--- src/rtl/mem_loader_pkg.sv ---
// mem_loader_pkg: state encoding and loader constants; CSUM/ERROR states exist only with MEM_LOADER_CHECKSUM_EN
package mem_loader_pkg;
    localparam int HEADER_BYTES = 4;
    localparam int STROBE_CYCLES = 3;
    typedef enum logic [3:0] {
        ADDR_H, ADDR_L, CNT_H, CNT_L, DATA_H, DATA_L, SETUP, STROBE, HOLD,
`ifdef MEM_LOADER_CHECKSUM_EN
        CSUM_H, CSUM_L, ERROR,
`endif
        DONE
    } loaderState_t;
`ifdef MEM_LOADER_CHECKSUM_EN
    localparam loaderState_t AFTER_DATA = CSUM_H;
`else
    localparam loaderState_t AFTER_DATA = DONE;
`endif
    function automatic logic isRxState(input loaderState_t s);
        return s inside {ADDR_H, ADDR_L, CNT_H, CNT_L, DATA_H, DATA_L
`ifdef MEM_LOADER_CHECKSUM_EN
            , CSUM_H, CSUM_L
`endif
        };
    endfunction
    function automatic logic isHiState(input loaderState_t s);
        return s inside {ADDR_H, CNT_H, DATA_H
`ifdef MEM_LOADER_CHECKSUM_EN
            , CSUM_H
`endif
        };
    endfunction
    function automatic logic isWriteState(input loaderState_t s);
        return s inside {SETUP, STROBE, HOLD};
    endfunction
endpackage

--- src/rtl/loader_word_asm.sv ---
// loader_word_asm: pairs a latched high byte with the current byte into a big-endian word
module loader_word_asm (
    input  logic        clock,
    input  logic        reset,
    input  logic [7:0]  byteIn,
    input  logic        loadHi,
    output logic [15:0] word
);
    logic [7:0] hiByte;
    // capture the high byte; the low byte is used live when the word completes
    always_ff @(posedge clock)
        if (reset) hiByte <= '0;
        else if (loadHi) hiByte <= byteIn;
    assign word = {hiByte, byteIn};
endmodule

--- src/rtl/mem_loader.sv ---
// mem_loader: byte-stream SRAM program loader holding the CPU in reset until done; MEM_LOADER_CHECKSUM_EN adds a trailing checksum word
module mem_loader
    import mem_loader_pkg::*;
(
    input  logic        clock,
    input  logic        reset,
    input  logic [7:0]  rxData,
    input  logic        rxValid,
    output logic        rxReady,
    output logic [15:0] memAddr,
    output logic [15:0] memData,
    output logic        memNotCS,
    output logic        memNotWE,
    output logic        memNotOE,
    output logic        busOE,
    output logic        cpuNotReset,
    output logic        done,
    output logic        error
);
    loaderState_t state, nextState;
    logic [15:0] count, word;
    logic accept;
`ifdef MEM_LOADER_CHECKSUM_EN
    logic [15:0] sum;
`endif

    assign rxReady = isRxState(state);
    assign accept = rxValid && rxReady;

    loader_word_asm wordAsm (
        .clock(clock),
        .reset(reset),
        .byteIn(rxData),
        .loadHi(accept && isHiState(state)),
        .word(word)
    );

    // state register
    always_ff @(posedge clock)
        if (reset) state <= ADDR_H;
        else state <= nextState;

    // next state: receive states advance on accepted bytes, write cycle runs unconditionally
    always_comb begin
        nextState = state;
        case (state)
            ADDR_H: nextState = accept ? ADDR_L : state;
            ADDR_L: nextState = accept ? CNT_H : state;
            CNT_H:  nextState = accept ? CNT_L : state;
            CNT_L:  nextState = accept ? (word == '0 ? AFTER_DATA : DATA_H) : state;
            DATA_H: nextState = accept ? DATA_L : state;
            DATA_L: nextState = accept ? SETUP : state;
            SETUP:  nextState = STROBE;
            STROBE: nextState = HOLD;
            HOLD:   nextState = count == 16'd1 ? AFTER_DATA : DATA_H;
`ifdef MEM_LOADER_CHECKSUM_EN
            CSUM_H: nextState = accept ? CSUM_L : state;
            CSUM_L: nextState = accept ? (word == sum ? DONE : ERROR) : state;
`endif
            default: nextState = state;
        endcase
    end

    // address, data, remaining count and running sum
    always_ff @(posedge clock) begin
        if (reset) begin
            memAddr <= '0;
            memData <= '0;
            count <= '0;
        end else begin
            if (accept && state == ADDR_L) memAddr <= word;
            if (accept && state == CNT_L) count <= word;
            if (accept && state == DATA_L) memData <= word;
            if (state == HOLD) begin
                memAddr <= memAddr + 16'd1;
                count <= count - 16'd1;
            end
        end
    end

`ifdef MEM_LOADER_CHECKSUM_EN
    // checksum accumulates every data word as it is latched
    always_ff @(posedge clock)
        if (reset) sum <= '0;
        else if (accept && state == DATA_L) sum <= sum + word;
    assign error = state == ERROR;
`else
    assign error = 1'b0;
`endif

    assign memNotCS = !isWriteState(state);
    assign memNotWE = state != STROBE;
    assign memNotOE = 1'b1;
    assign cpuNotReset = state == DONE;
    assign busOE = !cpuNotReset;
    assign done = state == DONE;
endmodule
--- config.mk ---
export PLATFORM = ihp-sg13g2
export DESIGN_NAME = mem_loader
export DESIGN_NICKNAME = d
export VERILOG_FILES = /design/src/rtl/mem_loader_pkg.sv /design/src/rtl/loader_word_asm.sv /design/src/rtl/mem_loader.sv
export SDC_FILE = /design/constraint.sdc
export NUM_CORES = 1
export LEC_CHECK = 0
export BUFFER_PORTS_ARGS = -buffer_cell sg13g2_buf_4
export CAP_MARGIN = 20
export CORE_ASPECT_RATIO = 1.25
export CORE_MARGIN = 22
export CORE_UTILIZATION = 23
export DETAILED_ROUTE_END_ITERATION = 10
export GPL_TIMING_DRIVEN = 0
export SETUP_SLACK_MARGIN = 0.05
export SLEW_MARGIN = 20
export SYNTH_ARGS = -nofsm -noshare
export SYNTH_HDL_FRONTEND = slang
export SYNTH_SLANG_ARGS = --single-unit
--- constraint.sdc ---
create_clock -name clock -period 3.35 [get_ports clock]
set_clock_uncertainty 0.2 [all_clocks]
set_input_delay 0.1675 -clock clock [delete_from_list [all_inputs] [get_ports clock]]
set_output_delay 0.1675 -clock clock [all_outputs]
set_load 0.1 [all_outputs]
--- ihp-sg13g2_excerpts/config.mk ---
# From ihp-sg13g2/config.mk (excerpt)
# A value set with ?= is a default, which the design's own settings replace.
export DONT_USE_CELLS += \
sg13g2_lgcp_1 \
sg13g2_sighold \
sg13g2_slgcp_1 \
sg13g2_dfrbp_2
export CORE_MARGIN ?= 17.5
export PLACE_DENSITY ?= 0.65
export MIN_ROUTING_LAYER    ?= Metal2
export MAX_ROUTING_LAYER    ?= Metal5
--- ihp-sg13g2_excerpts/tech.lef ---
# From ihp-sg13g2/lef/sg13g2_tech.lef (excerpt)
LAYER Metal1
  TYPE ROUTING ;
  DIRECTION HORIZONTAL ;
  PITCH 0.42 ;
  WIDTH 0.16 ;
END Metal1
LAYER Metal2
  TYPE ROUTING ;
  DIRECTION VERTICAL ;
  PITCH 0.48 ;
  WIDTH 0.20 ;
END Metal2
LAYER Metal3
  TYPE ROUTING ;
  DIRECTION HORIZONTAL ;
  PITCH 0.42 ;
  WIDTH 0.20 ;
END Metal3
LAYER Metal4
  TYPE ROUTING ;
  DIRECTION VERTICAL ;
  PITCH 0.48 ;
  WIDTH 0.20 ;
END Metal4
LAYER Metal5
  TYPE ROUTING ;
  DIRECTION HORIZONTAL ;
  PITCH 0.42 ;
  WIDTH 0.20 ;
END Metal5
# From ihp-sg13g2/lef/sg13g2_stdcell.lef (excerpt)
SITE CoreSite
  CLASS CORE ;
  SIZE 0.48 BY 3.78 ;
END CoreSite
--- ihp-sg13g2_excerpts/setRC.tcl ---
# From ihp-sg13g2/setRC.tcl (excerpt)
# kohm/um and pF/um, for estimates until the routed wires are extracted.
set_layer_rc -layer Metal2 -resistance 2.53519E-03 -capacitance 1.69121E-04
set_layer_rc -layer Metal3 -resistance 1.54329E-03 -capacitance 1.82832E-04
set_layer_rc -layer Metal4 -resistance 6.31424E-04 -capacitance 1.66454E-04
set_layer_rc -layer Metal5 -resistance 6.84051E-04 -capacitance 8.57431E-05
set_wire_rc -signal -resistance 2.07259E-03 -capacitance 1.73072E-04
set_wire_rc -clock -resistance 2.48603E-03 -capacitance 1.44812E-04
--- ihp-sg13g2_excerpts/cells.lib ---
/* Parts of the Liberty data used for synthesis and timing (excerpt, values as in the source).
   Cells: for some kinds of gate, the type with the most instances after synthesis (run 1). It also
   covers part of the worst setup path after layout (run 1). Some of that path's arcs have their
   delay table, in full. Of an arc's conditions, only those that set its delay on the path are kept.
   Other cells, attributes and tables are omitted. */
/* ihp-sg13g2/lib/sg13g2_stdcell_typ_1p20V_25C.lib */
library (sg13g2_stdcell_typ_1p20V_25C) {
  delay_model : table_lookup;
  capacitive_load_unit (1,pf);
  leakage_power_unit : "1pW";
  time_unit : "1ns";
  voltage_unit : "1V";
  input_threshold_pct_fall : 50;
  input_threshold_pct_rise : 50;
  nom_temperature : 25;
  nom_voltage : 1.2;
  output_threshold_pct_fall : 50;
  output_threshold_pct_rise : 50;
  slew_lower_threshold_pct_fall : 20;
  slew_lower_threshold_pct_rise : 20;
  slew_upper_threshold_pct_fall : 80;
  slew_upper_threshold_pct_rise : 80;
  operating_conditions (sg13g2_stdcell_typ_1p20V_25C) {
    process : 1;
    temperature : 25;
    voltage : 1.2;
  }
  lu_table_template (TIMING_DELAY_7x7ds1) {
    variable_1 : input_net_transition;
    variable_2 : total_output_net_capacitance;
  }
  cell (sg13g2_a21oi_1) {
    area : 9.072;
    cell_leakage_power : 114.477;
    pin (Y) {
      direction : "output";
      function : "!((A1*A2)+B1)";
      max_capacitance : 0.3;
      timing () {
        related_pin : "B1";
        timing_sense : negative_unate;
        timing_type : combinational;
        when : "(A1 * !A2)";
        cell_fall (TIMING_DELAY_7x7ds1) {
          index_1 ("0.0186, 0.0966, 0.174, 0.3294, 0.6408, 1.263, 2.5074");
          index_2 ("0.001, 0.0234, 0.039, 0.0648, 0.108, 0.18, 0.3");
          values ( \
            "0.0222611, 0.0743531, 0.10908, 0.166455, 0.262454, 0.422416, 0.68893", \
            "0.0440485, 0.120523, 0.158282, 0.216673, 0.31273, 0.47274, 0.739557", \
            "0.0556424, 0.155019, 0.199287, 0.263072, 0.361697, 0.521813, 0.78804", \
            "0.0705636, 0.206756, 0.263456, 0.340963, 0.451861, 0.618426, 0.885465", \
            "0.0902977, 0.282609, 0.35997, 0.462048, 0.600134, 0.793414, 1.07854", \
            "0.11463, 0.387467, 0.498386, 0.638619, 0.826027, 1.07259, 1.41312", \
            "0.142128, 0.521548, 0.682962, 0.887897, 1.14802, 1.48885, 1.93339" \
          );
        }
      }
    }
    pin (A1) {
      direction : "input";
      capacitance : 0.00301392;
    }
    pin (A2) {
      direction : "input";
      capacitance : 0.00304949;
    }
    pin (B1) {
      direction : "input";
      capacitance : 0.00287829;
    }
  }
  cell (sg13g2_buf_1) {
    area : 7.2576;
    pin (X) {
      direction : "output";
      function : "A";
      max_capacitance : 0.3;
      timing () {
        related_pin : "A";
        timing_sense : positive_unate;
        timing_type : combinational;
        cell_fall (TIMING_DELAY_7x7ds1) {
          index_1 ("0.0186, 0.0966, 0.174, 0.3294, 0.6408, 1.263, 2.5074");
          index_2 ("0.001, 0.0234, 0.039, 0.0648, 0.108, 0.18, 0.3");
          values ( \
            "0.0526983, 0.107891, 0.142774, 0.200168, 0.296146, 0.455843, 0.722237", \
            "0.0854813, 0.142136, 0.177085, 0.234525, 0.330515, 0.491617, 0.756459", \
            "0.105421, 0.163464, 0.198522, 0.256115, 0.352066, 0.511884, 0.778005", \
            "0.132725, 0.194589, 0.229552, 0.287209, 0.383192, 0.54323, 0.809102", \
            "0.16867, 0.237272, 0.27227, 0.32979, 0.425438, 0.585066, 0.851331", \
            "0.212305, 0.292907, 0.329177, 0.387075, 0.482603, 0.641712, 0.908017", \
            "0.262584, 0.362418, 0.402889, 0.463657, 0.559591, 0.719389, 0.985341" \
          );
        }
      }
    }
    pin (A) {
      direction : "input";
      capacitance : 0.00226339;
    }
  }
  cell (sg13g2_dfrbpq_1) {
    area : 48.9888;
    cell_leakage_power : 510.516;
    pin (Q) {
      direction : "output";
      function : "IQ";
      max_capacitance : 0.3;
    }
    pin (CLK) {
      direction : "input";
      capacitance : 0.00276968;
    }
    pin (D) {
      direction : "input";
      capacitance : 0.00141962;
    }
    pin (RESET_B) {
      direction : "input";
      capacitance : 0.00508666;
    }
    ff (IQ,IQN) {
      clear : "RESET_B'";
      clocked_on : "CLK";
      next_state : "D";
    }
  }
  cell (sg13g2_nand2_1) {
    area : 7.2576;
    cell_leakage_power : 81.2456;
    pin (Y) {
      direction : "output";
      function : "!(A*B)";
      max_capacitance : 0.3;
    }
    pin (A) {
      direction : "input";
      capacitance : 0.00288593;
    }
    pin (B) {
      direction : "input";
      capacitance : 0.00297812;
    }
  }
  cell (sg13g2_nor2_2) {
    area : 10.8864;
    pin (Y) {
      direction : "output";
      function : "!(A+B)";
      max_capacitance : 0.3;
      timing () {
        related_pin : "B";
        timing_sense : negative_unate;
        timing_type : combinational;
        cell_rise (TIMING_DELAY_7x7ds1) {
          index_1 ("0.0186, 0.0966, 0.174, 0.3294, 0.6408, 1.263, 2.5074");
          index_2 ("0.001, 0.0234, 0.039, 0.0648, 0.108, 0.18, 0.3");
          values ( \
            "0.0310609, 0.0993172, 0.144975, 0.219761, 0.344584, 0.552478, 0.899323", \
            "0.0515849, 0.133242, 0.179925, 0.255235, 0.380412, 0.588677, 0.935714", \
            "0.062146, 0.161613, 0.212425, 0.289809, 0.415365, 0.623506, 0.970105", \
            "0.0767924, 0.204997, 0.266687, 0.354271, 0.486423, 0.696637, 1.04305", \
            "0.0960221, 0.26652, 0.346924, 0.456857, 0.612191, 0.839146, 1.19266", \
            "0.121341, 0.34647, 0.454533, 0.599503, 0.797765, 1.07213, 1.46405", \
            "0.153764, 0.45101, 0.594452, 0.790402, 1.05603, 1.41106, 1.90204" \
          );
        }
      }
    }
    pin (A) {
      direction : "input";
      capacitance : 0.00580332;
    }
    pin (B) {
      direction : "input";
      capacitance : 0.00560432;
    }
  }
}
-- Word level (Yosys, flattened, before mapping)
Index checks and enable logic that the tools add are counted.
- bits in registers: 60
- output and inout bits: 40
- logic and storage cells: 53
- equal/unequal tests: 17
- multiplexer cells: 13
- reduce and logical (&&, ||, !) cells: 16
- add/sub/neg operators: 2
- operators with widths (kind ; count):
    $mux 16 ; 4
    $pmux 4 s9 ; 1
    $mux 4 ; 8
    $add 16x1->16 const B ; 1
    $eq 16x1->1 const B ; 1
    $eq 4x3->1 const B ; 4
    $logic_not 16->1 ; 1
    $sub 16x1->16 const B ; 1
    $ne 2x2->1 const B ; 6
    $reduce_bool 9->1 ; 1
    $eq 4x2->1 const B ; 2
    $eq 4x4->1 const B ; 2
    $reduce_and 7->1 ; 1
    $reduce_bool 3->1 ; 2
    $reduce_bool 6->1 ; 1
    $logic_and 1x1->1 ; 5
    $eq 4x1->1 const B ; 1
    $logic_not 4->1 ; 1
    $ne 4x3->1 const B ; 1
    $reduce_bool 2->1 ; 2
    $logic_not 1->1 ; 2

-- Longest topological paths before layout
Gate-level depths: netlist (run 1).
- depth in word-level cells: 6
- depth in mapped cells: 9
- mapped depth without buffers: 5

-- Hierarchy
Synthesis (run 1) repeated with hierarchy kept, for this count alone.
- cell total of the unflattened synthesis: 417
- area, all modules: 6375.3 µm²
- modules (own cells, without submodules) (module ; times used ; area each (µm²) ; seq. area each (µm²) ; cells each):
    mem_loader ; 1 ; 5691.3 ; 2547.4 ; 375
    loader_word_asm ; 1 ; 684.0 ; 391.9 ; 42

-- Worst setup path before layout (run 1)
No wires, ideal clock.
- kind: register to output
- start point: reg state[0]
- end point: out done
- required time: 2.982 ns
- arrival: 2.187 ns
- cell stages (with the launch flop): 6
- path buffers: 1
- setup slack: 0.795 ns
- cell sequence: dfrbpq_1 -> inv_1 -> nor2_1 -> nand3_1 -> inv_1 -> buf_1
- cells in the longest elaborated chain, start to end: 1
- RTL lines (element ; line ; source):
    from (decl) ; mem_loader.sv:20 ; loaderState_t state, nextState;
    from (signal assigned) ; mem_loader.sv:41 ; else state <= nextState;
    $eq 4x4->1 ; n/a ;
    to (decl) ; mem_loader.sv:17 ; output logic done,
No other way between the ends.

-- Worst setup path after layout (run 1)
- start point: reg state[1]
- end point: out memNotCS
- cells in the longest elaborated chain, start to end: 3
- elaborated cells between the ends (all ways): 5
- RTL lines (element ; line ; source):
    $eq 4x3->1 or $eq 4x4->1 (tied branches) ; mem_loader_pkg.sv:32 ; return s inside {SETUP, STROBE, HOLD};
    $reduce_bool 3->1 * ; mem_loader_pkg.sv:32 ;
    $logic_not 1->1 * ; mem_loader.sv:91 ; assign memNotCS = !isWriteState(state);
    to (decl) ; mem_loader.sv:12 ; output logic memNotCS,
Mark *: on every way between the ends. The rest lies on a longest branch, timed or not.

-- The excerpt's cells in the synthesized netlist (run 1)
- cells by type (cell type ; count ; area of all instances (µm²)):
    dfrbpq_1 ; 60 ; 2939.3
    a21oi_1 ; 47 ; 426.4
    nand2_1 ; 43 ; 312.1
    buf_1 ; 14 ; 101.6
    nor2_2 ; 2 ; 21.8
    other types (30) ; 233 ; 2449.0
    all cells ; 399 ; 6250.2

-- Worst setup path after layout (run 1), arc by arc
With extracted wires. A load is pins plus wire; the timer also models wire resistance, so a delay can differ from the table's value at that load.
- kind: register to output
- launch clock arrival: 0.2967 ns
- arc by arc (cell type ; arc ; edge in and out ; wire delay to the input (ns) ; slew at the input (ns) ; output load (pF) ; arc delay (ns)):
    dfrbpq_1 ; CLK->Q ; rise->fall ; 0.0000 ; 0.0266 ; 0.0045 ; 0.1667
    buf_4 ; A->X ; fall->fall ; 0.0000 ; 0.0237 ; 0.0142 ; 0.0740
    buf_1 ; A->X ; fall->fall ; 0.0001 ; 0.0256 ; 0.0327 ; 0.1316
    or2_1 ; B->X ; fall->fall ; 0.0003 ; 0.1067 ; 0.0039 ; 0.1294
    buf_2 ; A->X ; fall->fall ; 0.0000 ; 0.0316 ; 0.0280 ; 0.1031
    nor2_2 ; B->Y ; fall->rise ; 0.0008 ; 0.0549 ; 0.0293 ; 0.1324
    buf_4 ; A->X ; rise->rise ; 0.0001 ; 0.1473 ; 0.0142 ; 0.1430
    buf_1 ; A->X ; rise->rise ; 0.0001 ; 0.0368 ; 0.0584 ; 0.2201
    buf_2 ; A->X ; rise->rise ; 0.0015 ; 0.2420 ; 0.0203 ; 0.1642
    buf_1 ; A->X ; rise->rise ; 0.0002 ; 0.0579 ; 0.0469 ; 0.1972
    a21oi_1 ; B1->Y ; rise->fall ; 0.0000 ; 0.1958 ; 0.0093 ; 0.0965
    buf_4 ; A->X ; fall->fall ; 0.0002 ; 0.0887 ; 0.1074 ; 0.1676
- arrival: 2.0282 ns
- required time: 2.9825 ns
- setup slack: 0.9543 ns

==> metrics, run 1 <==
worst-path maximum fanout=8; Sink Count=60; Setup crit end kind=output port; Synth Area per Inst=15.7 µm²; RSZ-0062 raised after global routing=no; Final Hold Viols=0; number of setup violations in the final report=0; antenna violations before repair=0; number of I/O pins=51; critical path type=flop to output port; Tapcells=0; Power Density=roughly 290 nW/µm²; simple-gate portion of the synthesized area=0.247; post-CTS sizing=0; Worst Hold Class=primary input to flop; Synth Instances=399; top cells by area, synth=dfrbpq_1 (47%), a21oi_1 (6.8%), nand2_1 (5.0%), mux2_1 (4.9%), o21ai_1 (4.1%); synthesis-to-finish area growth=34.9%; ys flop type=dfrbpq_1; max_cap viols=0; first-pass GRT wire length=roughly 23000 µm; top-count cell post-synth=dfrbpq_1; Arr. time, crit path=2.03 ns; vias in the first global route=about 3200; mux contribution to synthesized area=0.0494; clock-pin slew on the worst setup and hold paths=approximately 0.030 ns; Yosys top cell area share=0.470; sum of negative setup slack=0 ns; drt drc=0; worst slack at placement=1.24 ns; vias per cell=between 5 and 6; # diodes=0; layout net count=around 570; Total GRT Usage=0.0484; synthesized flop and latch total=60; core area=approximately 27000 µm²; IO Port Bufs=between 40 and 50; HPWL after detailed placement=about 12000 µm; post-synthesis compound-gate area fraction=0.157; Vias=~3200; share of cells above drive strength 1=0.162; Root Driver=buf_8; Fmax=approximately 420 MHz; Slew headroom=0.890; fillers=between 1500 and 2000; largest family of logic cells by synthesized area=simple AND/OR/NAND/NOR gates; die area=about 44000 µm²; Worst Max-Slew Pin Slew=roughly 0.28 ns; largest net degree at the start of global routing=17; H-tree depth=4; worst skew pair latency=0.30 ns; Slew Limit Fails=0; Final ANT Viol Nets=0; initial core utilization=0.234; cell row count=48; drt pass-1 iters=4; die width=between 150 and 200 µm; DR iter-0 viols=187; minimum clock period=2.40 ns; Peak VDD IR=roughly 3.2 mV; WL/cell=about 28 µm; Synth area leader=dfrbpq_1; status=finished with violations; grt total ovfl=0; top cells by count, synth=dfrbpq_1 (60), a21oi_1 (47), nand2_1 (43); Core Util, Final=0.315; leak pwr=between 1000 and 1500 nW; required time worst endpoint=just under 3 ns; Seq/Total Area, Yosys=0.470; crit start category=flop; setup ws final=about 0.95 ns; die height=between 200 and 250 µm; CTS tree=built; Netlist cell types=35; post-synthesis xor/xnor area fraction=0.0139; crit share post-route=0.715; drt total wl=around 16000 µm; Ys Warns=1; CTS Buf Count=17; gpl congestion=approximately 0.49; Cell Area, Synth=about 6300 µm²; Max clock buf depth=2; max-fanout violation count=1; violated checks=max-fanout violations
[cell families after synthesis]
family          count (synthesis)
other cells                     2
buf+inv                        45
mux                            17
simple gates                  170
xor+xnor                        6
flops                          60
compound gates                 99
[layout make-up]
type / count / area, µm² / area share
tie: 62 / 450 / 0.0534
inverter: 14 / 76.2 / 0.00904
clock buffer: 17 / 749 / 0.0889
multi-input combinational: 292 / 2920 / 0.346
sequential: 60 / 2940 / 0.349
buffer: 31 / 299 / 0.0355
timing repair buffer: 76 / 974 / 0.116
clock inverter: 4 / 21.8 / 0.00258
[layer usage]
layer	vias to the layer above	wire [µm]	share of wire	GRT usage
Metal3	92	6700	0.43	0.0733
Metal1	1699	-	-	-
Metal5	-	0	0	0
Metal4	0	777	0.050	0.00268
Metal2	1453	8090	0.52	0.124
[per-stage QoR]
step / cell area (µm²) / hold slack (ns) / instances / power (mW)
3_5_place_dp: 7510 / 0.0914 / 526 / 1.47
2_1_floorplan: 6690 / 0.0733 / 459 / 1.36
6_report: 8430 / 0.0860 / 556 / 2.46
4_1_cts: 8430 / 0.0687 / 556 / 2.47
5_1_grt: 8430 / 0.0723 / 556 / 2.55
3_3_place_gp: 7370 / 0.0904 / 506 / 1.46
[final timing paths]
check | startpoint | endpoint | slack, ns | depth (start not counted)
setup / recovery | state[1] | memNotCS | 0.95 | 11
setup reg to reg | state[1] | state[3] | 1.22 | 11
hold / removal | rxValid | state[2] | 0.09 | 5
hold reg to reg | memData[11] | memData[11] | 0.10 | 2
[power by group]
| group | switching, mW | internal (mW) |
|---|---|---|
| registers | 0.0368 | 1.04 |
| clock network | 0.269 | 0.716 |
| logic | 0.247 | 0.152 |
[repair_timing]
| action | 4_1_cts | 5_1_grt |
|---|---|---|
| hold buffers | 9 | 0 |
| setup buffers | 0 | 0 |
| hold endpoints to repair | 34 | 0 |
[worst max-delay path, cell delays in order (launching register included)]
cell	delay [ns]
dfrbpq_1	0.17
buf_4	0.07
buf_1	0.13
or2_1	0.13
buf_2	0.10
nor2_2	0.13
buf_4	0.14
buf_1	0.22
buf_2	0.16
buf_1	0.20
a21oi_1	0.10
buf_4	0.17
[registers in the layout (all words and copies together) (netlist names)]
signal and count:
count 16, memAddr 16, state 4, wordAsm.hiByte 8, memData 16
[cells in the final DEF (no fill, tap or decap), types with 4 or more instances in the layout]
master / instances
xnor2_1: 5
nor2_1: 33
buf_2: 9
a21oi_1: 47
o21ai_1: 28
nor2b_1: 9
mux2_1: 17
nand4_1: 6
nand3_1: 7
nand2_1: 43
buf_4: 55
and2_1: 20
dfrbpq_1: 60
nand2b_1: 4
a22oi_1: 12
tiehi: 61
a221oi_1: 9
and3_1: 4
buf_16: 16
dlygate4sd3_1: 9
nor4_1: 8
nor3_1: 15
buf_1: 34
inv_1: 18
or2_1: 4
(Power assumes the default switching activity.)
==> inputs of run 2 (changes only) <==
==> constraint.sdc (replaced) <==
create_clock -name clock -period 2.4 [get_ports clock]
set_clock_uncertainty 0.2 [all_clocks]
set_input_delay 0.12 -clock clock [delete_from_list [all_inputs] [get_ports clock]]
set_output_delay 0.12 -clock clock [all_outputs]
set_load 0.1 [all_outputs]
==> run 2 against run 1 <==
  * The run still ends with max-fanout violations unresolved
  * Combinational power grew 40%
  * Global-route usage is essentially flat
  * Largest cell class unchanged
  * Highest routed layer unchanged
  * Power grew 40%
  * Critical endpoint unchanged
  * Final cell count is the same
  * Final area is essentially flat
  * Clock power grew 40%
  * Sequential power grew 39%
==> metrics, run 2 (same netlist as run 1, synthesis figures left out) <==
CP delay by family, top=buffers and inverters; clock-pin slew on the worst setup and hold paths=~0.03 ns; Vias=approximately 3300; most frequent cells in the layout=tiehi (61), dfrbpq_1 (60), buf_4 (55); drt drc=0; Arr. time, crit path=around 1.8 ns; RSZ-0062 raised after global routing=no; CTS Buf Count=17; crit start category=flop; Fmax=between 400 and 500 MHz; minimum clock period=roughly 2.2 ns; biggest regs=count (16), memAddr (16), memData (16); setup ws final=between 0.2 and 0.25 ns; die area=approximately 44000 µm²; worst slack at placement=between 0.3 and 0.4 ns; H-tree depth=4; reg2reg start=state[1]; first-pass GRT wire length=between 20000 and 25000 µm; drt total wl=15200 µm; Worst Path Buf+Inv=8; Tapcells=0; Stages on worst setup path=11; worst skew pair latency=0.29 ns; vias per cell=slightly below 6; number of setup violations in the final report=0; initial core utilization=0.234; Power Density=408 nW/µm²; number of I/O pins=51; critical path type=flop to output port; fillers=1788; WHS Path Cells=5; Final ANT Viol Nets=0; Root Driver=buf_8; area of the multi-input gates=roughly 2900 µm²; # diodes=0; worst-path maximum fanout=8; violated checks=max-fanout violations; max incr delay on CP=approximately 0.17 ns; die width=~190 µm; WL/cell=approximately 27 µm; synthesis-to-finish area growth=35.0%; layout net count=about 570; status=finished with violations; sum of negative setup slack=0 ns; core area=~27000 µm²; leak pwr=1190 nW; crit path launch=state[1]; CP Cell Sequence=buf_4, buf_1, or2_1, buf_2, nor2_2, buf_4, buf_2, buf_2, buf_2, a21oi_1, buf_4; DR iter-0 viols=about 200; Setup crit end kind=output port; CTS tree=built; HPWL after detailed placement=11700 µm; Sink Count=60; die height=228 µm; gpl congestion=roughly 0.5; max_cap viols=0; antenna violations before repair=0; Reg area=slightly below 3000 µm²; Slew Limit Fails=0; Final Power=3.44 mW; cell row count=48; grt total ovfl=0; max-fanout violation count=1; share of cells above drive strength 1=0.167; Critical Path Slowest Stage Cell=dfrbpq_1; Worst Max-Slew Pin Slew=around 0.29 ns; most common cell after layout, fill and taps aside=tiehi; Most common cell on crit path=buf_2; drt pass-1 iters=4; Peak VDD IR=~12 mV; largest net degree at the start of global routing=17; crit share post-route=0.901; IO Port Bufs=47; Max clock buf depth=2; Slew headroom=0.886; Hold Path Origin=rxValid; Final Hold Viols=0; Total GRT Usage=0.0481; Core Util, Final=0.316; Worst Hold Class=primary input to flop; required time worst endpoint=between 2 and 2.5 ns; vias in the first global route=3309; Worst Reg2Reg Path Length in Cells=11
run 2: layout make-up:
| type | count | area share |
|---|---|---|
| multi-input combinational | 292 | 0.346 |
| tie | 62 | 0.0533 |
| timing repair buffer | 76 | 0.116 |
| buffer | 31 | 0.0355 |
| sequential | 60 | 0.348 |
| clock inverter | 4 | 0.00258 |
| inverter | 14 | 0.00925 |
| clock buffer | 17 | 0.0888 |
run 2: power by group:
group / internal (mW) / switching, mW / total (mW)
clock: 1.00 / 0.383 / 1.38
sequential: 1.45 / 0.0530 / 1.50
combinational: 0.212 / 0.344 / 0.557
run 2: final timing paths:
kind | end | slack, ns
min reg2reg | memData[5] | 0.09
max | memNotCS | 0.24
min | state[2] | 0.05
max reg2reg | state[3] | 0.41
run 2: through the flow:
step                instances  instance area (µm²)  hold slack (ns)
finish                    556                 8440           0.0484
global route              556                 8440           0.0645
CTS                       556                 8430           0.0377
detailed placement        526                 7520           0.0897
global placement          506                 7370           0.0886
floorplan                 459                 6690           0.0258
run 2: what timing repair did:
item                                   4_1_cts  5_1_grt
setup endpoints to repair                    0        1
hold buffers                                 9        0
endpoints found under the hold margin       36        0
setup buffers                                0        0
gates resized for setup                      0        2
run 2: per-layer routing:
metal	vias up	GRT usage	routed length (µm)
Metal2	1504	0.118	7710
Metal5	-	0	0
Metal4	0	0.00196	702
Metal3	92	0.0771	6830
Metal1	1694	-	-
run 2: worst min-delay path, cell delays in order:
cell      delay (ns)
buf_4           0.06
a21oi_1         0.04
or2_1           0.08
and2_1          0.12
a221oi_1        0.08
